--- src/rtl/lc3b_fetch_unit.sv ---
// LC-3b instruction-fetch stage: owns the PC, runs the imem read handshake and feeds IF/ID.
// Optional perf counters are built only when LC3B_FETCH_PERF_EN is defined.
module lc3b_fetch_unit #(
   parameter logic [15:0] RESET_PC = 16'h0000
) (
   input  logic        clk,
   input  logic        reset,
   input  logic        stall,
   input  logic        redirect,
   input  logic [15:0] redirect_pc,
   output logic        imem_read,
   output logic [15:0] imem_addr,
   input  logic [15:0] imem_rdata,
   input  logic        imem_resp,
   output logic [31:0] ifid_bundle,
   output logic        ifid_load,
   output logic        ifid_flush
`ifdef LC3B_FETCH_PERF_EN
   ,
   output logic [15:0] perf_fetched,
   output logic [15:0] perf_stalls
`endif
);

   typedef enum logic [1:0] {REQ, HOLD, DISCARD} state_t;

   state_t      state_q, state_d;
   logic [15:0] pc_q, pc_d;
   logic [15:0] hold_buf_q, hold_buf_d;
   logic [15:0] disc_addr_q, disc_addr_d;

   logic [15:0] pc_inc, target;
   logic        read_c, load_c;
   logic [15:0] addr_c, data_c;

   assign pc_inc = pc_q + 16'd2;
   assign target = {redirect_pc[15:1], 1'b0};

   always_comb begin
      state_d     = state_q;
      pc_d        = pc_q;
      hold_buf_d  = hold_buf_q;
      disc_addr_d = disc_addr_q;
      read_c      = 1'b0;
      load_c      = 1'b0;
      addr_c      = pc_q;
      data_c      = imem_rdata;
      case (state_q)
         REQ: begin
            read_c = 1'b1;
            if (redirect) begin
               pc_d = target;
               // The read already on the bus must complete before a new address can go out
               if (!imem_resp) begin
                  disc_addr_d = pc_q;
                  state_d     = DISCARD;
               end
            end else if (imem_resp) begin
               if (stall) begin
                  hold_buf_d = imem_rdata;
                  state_d    = HOLD;
               end else begin
                  load_c = 1'b1;
                  pc_d   = pc_inc;
               end
            end
         end
         HOLD: begin
            data_c = hold_buf_q;
            if (redirect) begin
               pc_d    = target;
               state_d = REQ;
            end else if (!stall) begin
               load_c  = 1'b1;
               pc_d    = pc_inc;
               state_d = REQ;
            end
         end
         DISCARD: begin
            read_c = 1'b1;
            addr_c = disc_addr_q;
            if (redirect) pc_d = target;
            if (imem_resp) state_d = REQ;
         end
         default: state_d = REQ;
      endcase
      if (!reset) begin
         state_d     = REQ;
         pc_d        = RESET_PC;
         hold_buf_d  = 16'h0000;
         disc_addr_d = 16'h0000;
      end
   end

   always_ff @(posedge clk) begin
      state_q     <= state_d;
      pc_q        <= pc_d;
      hold_buf_q  <= hold_buf_d;
      disc_addr_q <= disc_addr_d;
   end

   // Redirect squashes any delivery in the same cycle; reset gates every output
   assign imem_read   = reset & read_c;
   assign imem_addr   = reset ? addr_c : 16'h0000;
   assign ifid_load   = reset & load_c & ~redirect;
   assign ifid_flush  = reset & redirect;
   assign ifid_bundle = reset ? {pc_inc, data_c} : 32'h0;

`ifdef LC3B_FETCH_PERF_EN
   logic [15:0] perf_fetched_q, perf_fetched_d;
   logic [15:0] perf_stalls_q, perf_stalls_d;

   always_comb begin
      perf_fetched_d = perf_fetched_q;
      perf_stalls_d  = perf_stalls_q;
      if (ifid_load && perf_fetched_q != 16'hFFFF)
         perf_fetched_d = perf_fetched_q + 16'd1;
      if (stall && state_q != DISCARD && perf_stalls_q != 16'hFFFF)
         perf_stalls_d = perf_stalls_q + 16'd1;
      if (!reset) begin
         perf_fetched_d = 16'h0000;
         perf_stalls_d  = 16'h0000;
      end
   end

   always_ff @(posedge clk) begin
      perf_fetched_q <= perf_fetched_d;
      perf_stalls_q  <= perf_stalls_d;
   end

   assign perf_fetched = perf_fetched_q;
   assign perf_stalls  = perf_stalls_q;
`endif

endmodule
--- config.mk ---
export PLATFORM = ihp-sg13g2
export DESIGN_NAME = lc3b_fetch_unit
export DESIGN_NICKNAME = d
export VERILOG_FILES = /design/src/rtl/lc3b_fetch_unit.sv
export SDC_FILE = /design/constraint.sdc
export NUM_CORES = 1
export LEC_CHECK = 0
export BUFFER_PORTS_ARGS = -buffer_cell sg13g2_buf_2
export CORE_MARGIN = 24
export CORE_UTILIZATION = 40
export DETAILED_ROUTE_END_ITERATION = 6
export GPL_TIMING_DRIVEN = 0
export PLACE_DENSITY_LB_ADDON = 0.08
export SYNTH_ARGS = -nofsm -noshare
export SYNTH_HDL_FRONTEND = slang
export SYNTH_SLANG_ARGS = --single-unit
--- constraint.sdc ---
create_clock -name clk -period 3 [get_ports clk]
set_clock_uncertainty 0.05 [all_clocks]
set_input_delay 0.6 -clock clk [delete_from_list [all_inputs] [get_ports clk]]
set_output_delay 0.6 -clock clk [all_outputs]
set_load 0.005 [all_outputs]
--- ihp-sg13g2_excerpts/config.mk ---
# From ihp-sg13g2/config.mk (excerpt)
# A value set with ?= is a default, which the design's own settings replace.
export DONT_USE_CELLS += \
sg13g2_lgcp_1 \
sg13g2_sighold \
sg13g2_slgcp_1 \
sg13g2_dfrbp_2
export IO_PLACER_V ?= Metal2
export IO_PLACER_H ?= Metal3
export MIN_ROUTING_LAYER    ?= Metal2
export MAX_ROUTING_LAYER    ?= Metal5
--- ihp-sg13g2_excerpts/tech.lef ---
# From ihp-sg13g2/lef/sg13g2_tech.lef (excerpt)
LAYER Metal2
  TYPE ROUTING ;
  DIRECTION VERTICAL ;
  PITCH 0.48 ;
  WIDTH 0.20 ;
END Metal2
LAYER Metal3
  TYPE ROUTING ;
  DIRECTION HORIZONTAL ;
  PITCH 0.42 ;
  WIDTH 0.20 ;
END Metal3
LAYER Metal4
  TYPE ROUTING ;
  DIRECTION VERTICAL ;
  PITCH 0.48 ;
  WIDTH 0.20 ;
END Metal4
LAYER Metal5
  TYPE ROUTING ;
  DIRECTION HORIZONTAL ;
  PITCH 0.42 ;
  WIDTH 0.20 ;
END Metal5
# From ihp-sg13g2/lef/sg13g2_stdcell.lef (excerpt)
SITE CoreSite
  CLASS CORE ;
  SIZE 0.48 BY 3.78 ;
END CoreSite
--- ihp-sg13g2_excerpts/setRC.tcl ---
# From ihp-sg13g2/setRC.tcl (excerpt)
# Resistance in kohm and capacitance in pF, per um of wire. Final timing uses extracted values instead.
set_layer_rc -layer Metal2 -resistance 2.53519E-03 -capacitance 1.69121E-04
set_layer_rc -layer Metal3 -resistance 1.54329E-03 -capacitance 1.82832E-04
set_layer_rc -layer Metal4 -resistance 6.31424E-04 -capacitance 1.66454E-04
set_layer_rc -layer Metal5 -resistance 6.84051E-04 -capacitance 8.57431E-05
set_wire_rc -signal -resistance 2.07259E-03 -capacitance 1.73072E-04
set_wire_rc -clock -resistance 2.48603E-03 -capacitance 1.44812E-04
--- ihp-sg13g2_excerpts/cells.lib ---
/* Parts of the Liberty data used for synthesis and timing (excerpt, values as in the source). It
   holds, for a selection of cell families, the type with the most instances after synthesis (run
   1). Some cells of the worst setup path after synthesis (run 1) are included. Some of that path's
   arcs have their delay table, with only the index points near the path's slews and loads.
   Everything else is left out. */
/* ihp-sg13g2/lib/sg13g2_stdcell_typ_1p20V_25C.lib */
library (sg13g2_stdcell_typ_1p20V_25C) {
  delay_model : table_lookup;
  capacitive_load_unit (1,pf);
  leakage_power_unit : "1pW";
  time_unit : "1ns";
  voltage_unit : "1V";
  input_threshold_pct_fall : 50;
  input_threshold_pct_rise : 50;
  nom_temperature : 25;
  nom_voltage : 1.2;
  output_threshold_pct_fall : 50;
  output_threshold_pct_rise : 50;
  slew_lower_threshold_pct_fall : 20;
  slew_lower_threshold_pct_rise : 20;
  slew_upper_threshold_pct_fall : 80;
  slew_upper_threshold_pct_rise : 80;
  operating_conditions (sg13g2_stdcell_typ_1p20V_25C) {
    process : 1;
    temperature : 25;
    voltage : 1.2;
  }
  lu_table_template (TIMING_DELAY_7x7ds1) {
    variable_1 : input_net_transition;
    variable_2 : total_output_net_capacitance;
  }
  cell (sg13g2_and2_1) {
    area : 9.072;
    cell_leakage_power : 137.61;
    pin (X) {
      direction : "output";
      function : "(A*B)";
    }
    pin (A) {
      direction : "input";
      capacitance : 0.00254256;
    }
    pin (B) {
      direction : "input";
      capacitance : 0.00253612;
    }
  }
  cell (sg13g2_buf_1) {
    area : 7.2576;
    pin (X) {
      direction : "output";
      function : "A";
      timing () {
        related_pin : "A";
        timing_sense : positive_unate;
        timing_type : combinational;
        cell_rise (TIMING_DELAY_7x7ds1) {
          index_1 ("0.0186, 0.0966, 0.174, 0.3294");
          index_2 ("0.0234, 0.039");
          values ( \
            "0.115315, 0.158891", \
            "0.149228, 0.192875", \
            "0.170779, 0.214343", \
            "0.202704, 0.246186" \
          );
        }
      }
    }
    pin (A) {
      direction : "input";
      capacitance : 0.00226339;
    }
  }
  cell (sg13g2_buf_2) {
    area : 9.072;
    pin (X) {
      direction : "output";
      function : "A";
      timing () {
        related_pin : "A";
        timing_sense : positive_unate;
        timing_type : combinational;
        cell_fall (TIMING_DELAY_7x7ds1) {
          index_1 ("0.0186, 0.0966, 0.174");
          index_2 ("0.001, 0.0468");
          values ( \
            "0.0610477, 0.122568", \
            "0.0973287, 0.160149", \
            "0.121182, 0.185907" \
          );
        }
      }
    }
    pin (A) {
      direction : "input";
      capacitance : 0.00261926;
    }
  }
  cell (sg13g2_dfrbpq_1) {
    area : 48.9888;
    cell_leakage_power : 510.516;
    pin (Q) {
      direction : "output";
      function : "IQ";
    }
    pin (CLK) {
      direction : "input";
      capacitance : 0.00276968;
    }
    pin (D) {
      direction : "input";
      capacitance : 0.00141962;
    }
    pin (RESET_B) {
      direction : "input";
      capacitance : 0.00508666;
    }
    ff (IQ,IQN) {
      clear : "RESET_B'";
      clocked_on : "CLK";
      next_state : "D";
    }
  }
  cell (sg13g2_inv_1) {
    area : 5.4432;
    pin (Y) {
      direction : "output";
      function : "!(A)";
      timing () {
        related_pin : "A";
        timing_sense : negative_unate;
        timing_type : combinational;
        cell_rise (TIMING_DELAY_7x7ds1) {
          index_1 ("0.0186, 0.0966");
          index_2 ("0.001, 0.0234, 0.039");
          values ( \
            "0.0205647, 0.0848969, 0.128137", \
            "0.0398334, 0.127379, 0.172342" \
          );
        }
      }
    }
    pin (A) {
      direction : "input";
      capacitance : 0.00286745;
    }
  }
  cell (sg13g2_mux2_1) {
    area : 18.144;
    cell_leakage_power : 246.339;
    pin (X) {
      direction : "output";
      function : "(!S*A0)+(S*A1)";
    }
    pin (A0) {
      direction : "input";
      capacitance : 0.00278055;
    }
    pin (A1) {
      direction : "input";
      capacitance : 0.00288461;
    }
    pin (S) {
      direction : "input";
      capacitance : 0.00505031;
    }
  }
  cell (sg13g2_nand2_1) {
    area : 7.2576;
    cell_leakage_power : 81.2456;
    pin (Y) {
      direction : "output";
      function : "!(A*B)";
    }
    pin (A) {
      direction : "input";
      capacitance : 0.00288593;
    }
    pin (B) {
      direction : "input";
      capacitance : 0.00297812;
    }
  }
  cell (sg13g2_nor2_1) {
    area : 7.2576;
    pin (Y) {
      direction : "output";
      function : "!(A+B)";
      timing () {
        related_pin : "A";
        timing_sense : negative_unate;
        timing_type : combinational;
        cell_fall (TIMING_DELAY_7x7ds1) {
          index_1 ("0.0966, 0.174");
          index_2 ("0.001, 0.0234");
          values ( \
            "0.0514367, 0.123247", \
            "0.0665129, 0.158645" \
          );
        }
      }
    }
    pin (A) {
      direction : "input";
      capacitance : 0.00304068;
    }
    pin (B) {
      direction : "input";
      capacitance : 0.00291906;
    }
  }
  cell (sg13g2_o21ai_1) {
    area : 9.072;
    cell_leakage_power : 126.64;
    pin (Y) {
      direction : "output";
      function : "!((A1+A2)*B1)";
    }
    pin (A1) {
      direction : "input";
      capacitance : 0.00337155;
    }
    pin (A2) {
      direction : "input";
      capacitance : 0.0033406;
    }
    pin (B1) {
      direction : "input";
      capacitance : 0.00320963;
    }
  }
}
# Use of the excerpt's cells after synthesis (run 1)
# lib_cell n total_area_um2
set synth_cells_by_type {}
lappend synth_cells_by_type {and2_1 55 499.0}
lappend synth_cells_by_type {mux2_1 51 925.3}
lappend synth_cells_by_type {dfrbpq_1 48 2351.5}
lappend synth_cells_by_type {nand2_1 38 275.8}
lappend synth_cells_by_type {o21ai_1 22 199.6}
lappend synth_cells_by_type {nor2_1 21 152.4}
lappend synth_cells_by_type {buf_1 20 145.2}
lappend synth_cells_by_type {buf_2 18 163.3}
lappend synth_cells_by_type {inv_1 8 43.5}
lappend synth_cells_by_type {{other types (27)} 137 1708.9}
lappend synth_cells_by_type {{all cells} 418 6464.5}

# Slew, load and delay along the worst setup path after synthesis (run 1)
# Ideal clock, no wire load.
dict set report synth_launch {
  kind {input to output}
  input_arrival_ns 0.6000
}
# lib_cell pins edge_in_out in_slew_ns fanout output_load_pF cell_delay_ns
set synth_path_arcs {}
lappend synth_path_arcs {buf_2 A->X fall->fall 0.0000 10 0.0274 0.0877}
lappend synth_path_arcs {inv_1 A->Y fall->rise 0.0536 3 0.0070 0.0494}
lappend synth_path_arcs {buf_1 A->X rise->rise 0.0431 10 0.0292 0.1422}
lappend synth_path_arcs {buf_1 A->X rise->rise 0.1272 10 0.0301 0.1764}
lappend synth_path_arcs {nor2_1 A->Y rise->fall 0.1311 1 0.0050 0.0726}
dict set report synth_capture {
  arrival_ns 1.1284
  required_time_ns 2.3500
  path_slack_ns 1.2216
}

==> results_dict.tcl, run 1 <==
set metrics [dict create \
    outcome "finished, final reports clean" \
    p_per_area_nw_per_um2 179 \
    post_dp_cell_area_um2 7840 \
    wl_per_cell_um 26.3 \
    ant_nets 0 \
    fp.dieW_um 175 \
    clk_latency_ns 0.24 \
    cts_buffer_depth 2 \
    ir_worst_vdd_v 0.00200 \
    path_common_cell "buf_1" \
    insertedDiodeCount 0 \
    chipHeight_um 175 \
    coreArea_um2 15300 \
    drive_above_1_share_pct 21.6 \
    p_leak_nw 490 \
    overflow 0 \
    syn-cell-area_um2 6460 \
    io_buffers 83 \
    grt_max_degree 9 \
    startpoint_type "primary input" \
    post-cts-setup-buffer-count 0 \
    root_buffer "buf_4" \
    remaining_drc_errors 0 \
    worst-setup-path-type "in2out" \
    ff2ff_setup_slack_ns 1.15 \
    cts_tree "done" \
    cts.sinks 48 \
    combPwrFrac_pct 18.2 \
    p_seq_share_pct 63.5 \
    finalCritPeriodShare_pct 84.1 \
    layout-area-overhead-vs-synth_pct 23.3 \
    numCtsBuffers 9 \
    critPathBufInv 9 \
    finalWorstSetupSlack_ns 0.476 \
    place_congestion 0.520 \
    syn_inst 418 \
    min-delay-path-class "reg2reg" \
    switching_power_uw 291 \
    tapCellCount 0 \
    cp_data_arrival_time_ns 1.87 \
    first_iter_violations 215 \
    p_int_mw 1.13 \
    crit_path_max_incr_delay_ns 0.22 \
    io_pins 88 \
    ys_seq_area_share_pct 36.4 \
    crit_path_end_kind "output pin" \
    htree_levels 3 \
    rsz0062_at_grt "false" \
    dpl.hpwl_mm 12.7 \
    viasPerCell 5.59 \
    grt_use_total_pct 6.87 \
    tightestPinTransition_ns 0.287 \
    setup_viol_count_final 0 \
    clkPwrFrac_pct 18.4 \
    clkTransAtPathRegs_ns 0.05 \
    required_ns 2.35 \
    grt_first_pass_wirelength_mm 24.0 \
    nets 635 \
    wirelength_mm 15.7 \
    yosysUniqueCellTypes 36 \
    cp_slowest_cell "buf_1" \
    drv_fanout 0 \
    multiInputGateArea_um2 3450 \
    ys.warnings.count 1 \
    final_cell_area_um2 7970 \
    layout_commonest_cell "buf_2" \
    row_count 32 \
    grt_pass1_vias 3592 \
    slew_headroom_pct 88.6 \
    maxCapViolCount 0 \
    ctsHoldBuffers 0 \
    fin_crit_ns 2.52 \
    die-area_um2 30700 \
    synth_area_per_cell_um2 15.5 \
    slew_violations 0 \
    antenna_found_initial 0 \
    dp_slack_ns 0.478 \
    p_sw_share_pct 20.4 \
    final_cell_mix "buf_2, buf_1, and2_1, mux2_1" \
    ff_latch_area_um2 2350 \
    vias 3330 \
    start_util_pct 42.2 \
    first_pass_iters 4 \
    ys.flop_type "dfrbpq_1" \
    synth-seq-cells 48 \
    crit_family "buffers and inverters" \
    fillerInstances 957 \
    path_cells "buf_2 > buf_2 > buf_1 > inv_1 > buf_1 > buf_1 > buf_1 > buf_1 > nor2_1 > buf_2" \
    fin_setup_tns_ns 0 \
    fmax_mhz 396 \
    cts-resized-gates 0 \
    finish.utilization_pct 52.0 \
    finalHoldViolCount 0 \
    critical_path.max_fanout 8 \
]
==> cell type report <==
class                           count  area share, %
Buffer                             51           7.58
Clock buffer                        9           1.64
Inverter                            8          0.546
Multi-Input combinational cell    309           43.3
Sequential cell                    48           29.5
Tie cell                           50           4.55
Timing Repair Buffer              121           12.9
==> sequential cells by signal (all words and copies together) (netlist names) <==
name,cells
state_q,2
pc_q,15
disc_addr_q,15
hold_buf_q,16
==> layer usage <==
| layer | vias up | global-route usage (%) | part of all wire, % | wire length [um] |
|---|---|---|---|---|
| Metal1 | 1772 | - | - | - |
| Metal2 | 1475 | 16.1 | 51 | 7920 |
| Metal3 | 83 | 11.7 | 47 | 7360 |
| Metal4 | 0 | 0.101 | 2.6 | 400 |
| Metal5 | - | 0 | 0 | 0 |
==> power by group through the flow <==
stage / clock network [mW] / registers, mW / logic, mW
after floorplan: 0 / 0.915 / 0.162
after global placement: 0 / 0.917 / 0.242
after detailed placement: 0 / 0.918 / 0.258
after CTS: 0.275 / 0.904 / 0.259
after global routing: 0.298 / 0.905 / 0.286
final: 0.262 / 0.905 / 0.259
==> cell families after synthesis <==
logic type,count (synthesis),share of synthesized area [%]
other cells,2,0.225
buf+inv,59,10.0
mux,51,14.3
flops,48,36.4
compound gates,55,8.42
xor+xnor,14,3.14
simple gates,189,27.5
==> synth_stat cells, types with 6 or more instances <==
cell type	n	area (um2)
buf_4	6	87.1
dfrbpq_1	48	2350
a21oi_1	20	181
a22oi_1	6	65.1
mux2_1	51	925
inv_1	8	43.5
buf_1	20	145
xnor2_1	9	131
and2_1	55	499
nor3_1	11	99.8
nand4_1	15	163
nand2_1	38	276
o21ai_1	22	200
buf_2	18	163
nor2_1	21	152
nand3_1	10	90.7
or3_1	8	102
or4_1	9	131
==> tightest hold or removal path, stage by stage (launching register included) <==
cell,delay [ns]
dfrbpq_1,0.19
mux2_1,0.11
and2_1,0.07
==> path summary, 6_finish.rpt <==
kind / endpoint / depth (start not counted) / startpoint
worst max-delay path: ifid_bundle[28] / 10 / reset
worst min-delay path: hold_buf_q[10] / 2 / hold_buf_q[10]
worst max register to register: pc_q[14] / 10 / state_q[1]
worst min register to register: hold_buf_q[10] / 2 / hold_buf_q[10]
==> stage by stage <==
stage               power [mW]  instances  hold slack (ns)
CTS                       1.44        596            0.346
finish                    1.43        596            0.342
global route              1.49        596            0.361
detailed placement        1.18        587            0.327
global placement          1.16        549            0.327
floorplan                 1.08        466            0.317
Note: power is estimated with default switching activity, not from simulation.
==> run 2: changes to the inputs <==
clock period = 2.05 ns   (was 3 ns; I/O delays follow)
==> run 2 against run 1 <==
  * Register-to-register slack lost 0.81 ns
  * Sequential share of layout area shrank 0.29 points
  * Flip-flop and latch count is the same
  * Critical endpoint unchanged
  * Clock power grew 46%
  * Global-route usage is essentially flat
  * Core utilization grew 0.51 points
  * Via count shrank 0.90%
==> results_dict.tcl, run 2 (same netlist as run 1, synthesis figures left out) <==
set metrics [dict create \
    outcome "finished, final reports clean" \
    worstReg2RegStart "state_q[1]" \
    first_iter_violations 186 \
    p_leak_nw 488 \
    first_pass_iters 4 \
    chipHeight_um 175 \
    grt_first_pass_wirelength_mm 24.0 \
    dpl.hpwl_mm 12.7 \
    hold_slack_ns 0.324 \
    holdPathStages 2 \
    reg_top3 "hold_buf_q: 16 flops, disc_addr_q: 15 flops, pc_q: 15 flops" \
    io_buffers 83 \
    top_register "hold_buf_q" \
    overflow 0 \
    fmax_mhz 513 \
    layout-area-overhead-vs-synth_pct 24.5 \
    layout.cells.non_filler 598 \
    p_sw_share_pct 20.3 \
    tapCellCount 0 \
    combPwrFrac_pct 18.3 \
    worst-setup-path-type "reg2out" \
    setup_viol_count_final 0 \
    hold_start "stall" \
    final_cell_area_um2 8050 \
    grt_use_total_pct 6.87 \
    finalHoldViolCount 0 \
    maxCapViolCount 0 \
    ir_worst_vdd_v 0.00381 \
    clk_latency_ns 0.24 \
    p_per_area_nw_per_um2 260 \
    largest_reg_flops 16 \
    remaining_drc_errors 0 \
    viasPerCell 5.52 \
    crit_path_end_kind "output pin" \
    min-delay-path-class "in2reg" \
    slew_violations 0 \
    p_seq_share_pct 63.3 \
    ff2ff_setup_slack_ns 0.34 \
    clkTransAtPathRegs_ns 0.06 \
    grt_max_degree 9 \
    slew_headroom_pct 89.5 \
    startpoint_type "register" \
    start_util_pct 42.2 \
    io_pins 88 \
    dp_slack_ns -0.0922 \
    p_int_mw 1.66 \
    drv_fanout 0 \
    required_ns 1.59 \
    final_cell_mix "buf_2, and2_1, mux2_1, dfrbpq_1, tiehi" \
    cts.sinks 48 \
    nets 637 \
    post_dp_cell_area_um2 7840 \
    fillerInstances 951 \
    drive_above_1_share_pct 24.6 \
    min_to "state_q[0]" \
    place_congestion 0.520 \
    die-area_um2 30700 \
    critical_path.max_fanout 8 \
    reg2reg_depth 10 \
    coreArea_um2 15300 \
    fp.dieW_um 175 \
    antenna_found_initial 0 \
    fin_setup_tns_ns 0 \
    htree_levels 3 \
    insertedDiodeCount 0 \
    tightestPinTransition_ns 0.263 \
    cp_data_arrival_time_ns 1.49 \
    grt_pass1_vias 3603 \
    report.power.total_mw 2.09 \
    ctsHoldBuffers 0 \
    wl_per_cell_um 26.3 \
    wirelength_mm 15.7 \
    rsz0062_at_grt "false" \
    vias 3300 \
    r2r_end "pc_q[14]" \
    cts_tree "done" \
    row_count 32 \
    ant_nets 0 \
    cts_buffer_depth 2 \
    switching_power_uw 425 \
    numCtsBuffers 9 \
    finalCritPeriodShare_pct 95.1 \
    fin_crit_ns 1.95 \
    layout_commonest_cell "buf_2" \
    finalWorstSetupSlack_ns 0.101 \
    clkPwrFrac_pct 18.3 \
    finish.utilization_pct 52.5 \
    placedCellCount 587 \
    root_buffer "buf_4" \
]
[run 2: final cells by class]
cell class | count | area (um2) | share of cell area, %
multi-input cells | 309 | 3460 | 42.9
flip-flops and latches | 48 | 2350 | 29.2
repair buffers | 123 | 1100 | 13.7
plain buffers | 51 | 604 | 7.51
tie cells | 50 | 363 | 4.51
clock buffers | 9 | 131 | 1.62
inverters | 8 | 43.5 | 0.541
[run 2: power by group through the flow]
stage	logic (mW)	clock network, mW	registers [mW]
6_report	0.383	0.383	1.32
5_1_grt	0.425	0.437	1.32
4_1_cts	0.381	0.402	1.32
3_5_place_dp	0.377	0	1.34
3_3_place_gp	0.354	0	1.34
2_1_floorplan	0.238	0	1.34
[run 2: timing repair]
| item | CTS | global route |
|---|---|---|
| resized for setup | 8 | 13 |
| cloned | 0 | 0 |
| setup endpoints to repair | 28 | 36 |
| setup buffers | 1 | 1 |
| pin swaps | 1 | 0 |
[run 2: how the worst max path moves through the flow]
stage / cells past startpoint / start / slack, ns / endpoint
after floorplan: 5 / reset / 0.65 / ifid_bundle[23]
after global placement: 7 / reset / 0.23 / ifid_bundle[29]
after detailed placement: 10 / reset / -0.09 / ifid_bundle[28]
after CTS: 8 / pc_q[2] / 0.02 / ifid_bundle[28]
after global routing: 9 / reset / 0.007 / ifid_bundle[5]
final: 8 / pc_q[2] / 0.10 / ifid_bundle[28]
[run 2: worst max-delay path: stages (launching register included)]
cell	delay, ns
dfrbpq_1	0.21
buf_8	0.08
buf_2	0.11
nand3_1	0.09
buf_2	0.14
or4_1	0.28
xor2_1	0.12
nor2_1	0.10
buf_2	0.11
[run 2: layer usage]
metal / share of wire (%) / GRT usage [%] / routed length [um]
Metal4: 3.3 / 0.101 / 523
Metal2: 49 / 16.1 / 7750
Metal3: 47 / 11.7 / 7430
Metal5: 0 / 0 / 0
==> run 3: changes to the inputs <==
PLACE_DENSITY = 0.67   (was unset)
PLACE_DENSITY_LB_ADDON = unset   (was 0.08)
==> run 3 against run 2 <==
  * Largest power group unchanged
  * Critical endpoint is now ifid_bundle[30]
  * Largest cell class unchanged
  * Count of clock-buffer cells in the layout unchanged
  * Register-to-register slack got worse by 0.03 ns
  * Global-route usage increased by 0.070 points
  * Cell count unchanged
==> results_dict.tcl, run 3 (same netlist as run 1, synthesis figures left out) <==
set metrics [dict create \
    outcome "finished, final reports clean" \
    row_count 32 \
    first_iter_violations 213 \
    remaining_drc_errors 0 \
    setup_viol_count_final 0 \
    final_cell_mix "buf_2, and2_1, mux2_1, dfrbpq_1, tiehi" \
    first_pass_iters 4 \
    tapCellCount 0 \
    wl_per_cell_um 26.6 \
    ant_nets 0 \
    insertedDiodeCount 0 \
    slew_headroom_pct 89.4 \
    largest_reg_flops 16 \
    finalHoldViolCount 0 \
    cts.sinks 48 \
    fmax_mhz 517 \
    grt_max_degree 9 \
    ir_worst_vdd_v 0.00255 \
    crit_path_end_kind "output pin" \
    antenna_found_initial 0 \
    layout_commonest_cell "buf_2" \
    numCtsBuffers 9 \
    chipHeight_um 175 \
    cts_tree "done" \
    nets 637 \
    maxCapViolCount 0 \
    grt_pass1_vias 3523 \
    vias 3336 \
    clkTransAtPathRegs_ns 0.04 \
    coreArea_um2 15300 \
    dpl.hpwl_mm 13.0 \
    wl_metal4_um 636 \
    rsz0062_at_grt "false" \
    worst-setup-path-type "in2out" \
    slew_violations 0 \
    grt_use_total_pct 6.94 \
    cts_buffer_depth 2 \
    required_ns 1.59 \
    wirelength_mm 15.9 \
    viasPerCell 5.58 \
    grt_first_pass_wirelength_mm 24.4 \
    root_buffer "buf_4" \
    layout-area-overhead-vs-synth_pct 24.5 \
    finalCritPeriodShare_pct 94.4 \
    p_leak_nw 490 \
    drive_above_1_share_pct 24.2 \
    clk_latency_ns 0.24 \
    hold_slack_ns 0.324 \
    die-area_um2 30700 \
    fin_setup_tns_ns 0 \
    startpoint_type "primary input" \
    overflow 0 \
    cp_data_arrival_time_ns 1.47 \
    fin_crit_ns 1.93 \
    tightestPinTransition_ns 0.265 \
    critical_path.max_fanout 8 \
    routed-wl-metal3_mm 6.81 \
    fp.dieW_um 175 \
    p_per_area_nw_per_um2 259 \
    io_pins 88 \
    drv_fanout 0 \
    routedLengthmetal2_mm 8.40 \
    htree_levels 3 \
    start_util_pct 42.2 \
    place_congestion 0.506 \
    io_buffers 83 \
    reg_top3 "hold_buf_q: 16 flops, disc_addr_q: 15 flops, pc_q: 15 flops" \
    min-delay-path-class "in2reg" \
    top_register "hold_buf_q" \
]
run 3: worst max-delay path: stages:
cell and delay (ns):
buf_2 0.06, buf_2 0.08, buf_2 0.11, inv_1 0.07, buf_1 0.11, buf_2 0.15, buf_1 0.15, buf_2 0.17
nor2_1 0.08, buf_2 0.09
run 3: through the flow:
stage                     util [%]  std cells  power [mW]  setup WS [ns]  area [um2]
final                         52.5        598        2.09          0.116        8050
after global routing          52.5        598        2.17        0.00253        8050
after CTS                     52.2        597        2.09         0.0364        8000
after detailed placement      51.2        587        1.72        -0.0800        7840
after global placement        49.4        549        1.69          0.248        7570
after floorplan                  -        466        1.58          0.652        6810
run 3: layer usage:
layer,track usage [%],vias to the layer above,part of all wire (%)
Metal1,-,1779,-
Metal3,10.8,92,43
Metal2,17.7,1461,53
Metal4,0,4,4.0
Metal5,0,-,0.30
run 3: area by class of cell:
cell class / instances / area [um2]
inverter: 8 / 43.5
timing repair buffer: 123 / 1100
fill: 928 / 7280
multi-input combinational: 309 / 3460
tie: 50 / 363
sequential: 48 / 2350
buffer: 51 / 604
clock buffer: 9 / 131
run 3: power by group:
| group | internal [mW] | switching (mW) |
|---|---|---|
| Clock | 0.162 | 0.214 |
| Combinational | 0.189 | 0.195 |
| Sequential | 1.31 | 0.0111 |
run 3: path summary, 6_finish.rpt:
check                      from  slack [ns]  depth (start not counted)         endpoint
setup / recovery          reset        0.12                         10  ifid_bundle[30]
hold / removal            stall        0.32                          2       state_q[0]
setup reg to reg     state_q[1]        0.31                         10         pc_q[13]
hold reg to reg   hold_buf_q[9]        0.34                          2    hold_buf_q[9]
run 3: timing repair:
item                                    in CTS  in global routing
endpoints found under the setup margin      26                 35
setup buffers                                1                  1
resized for setup                            8                 11
hold buffers                                 0                  0
pin swaps                                    1                  0
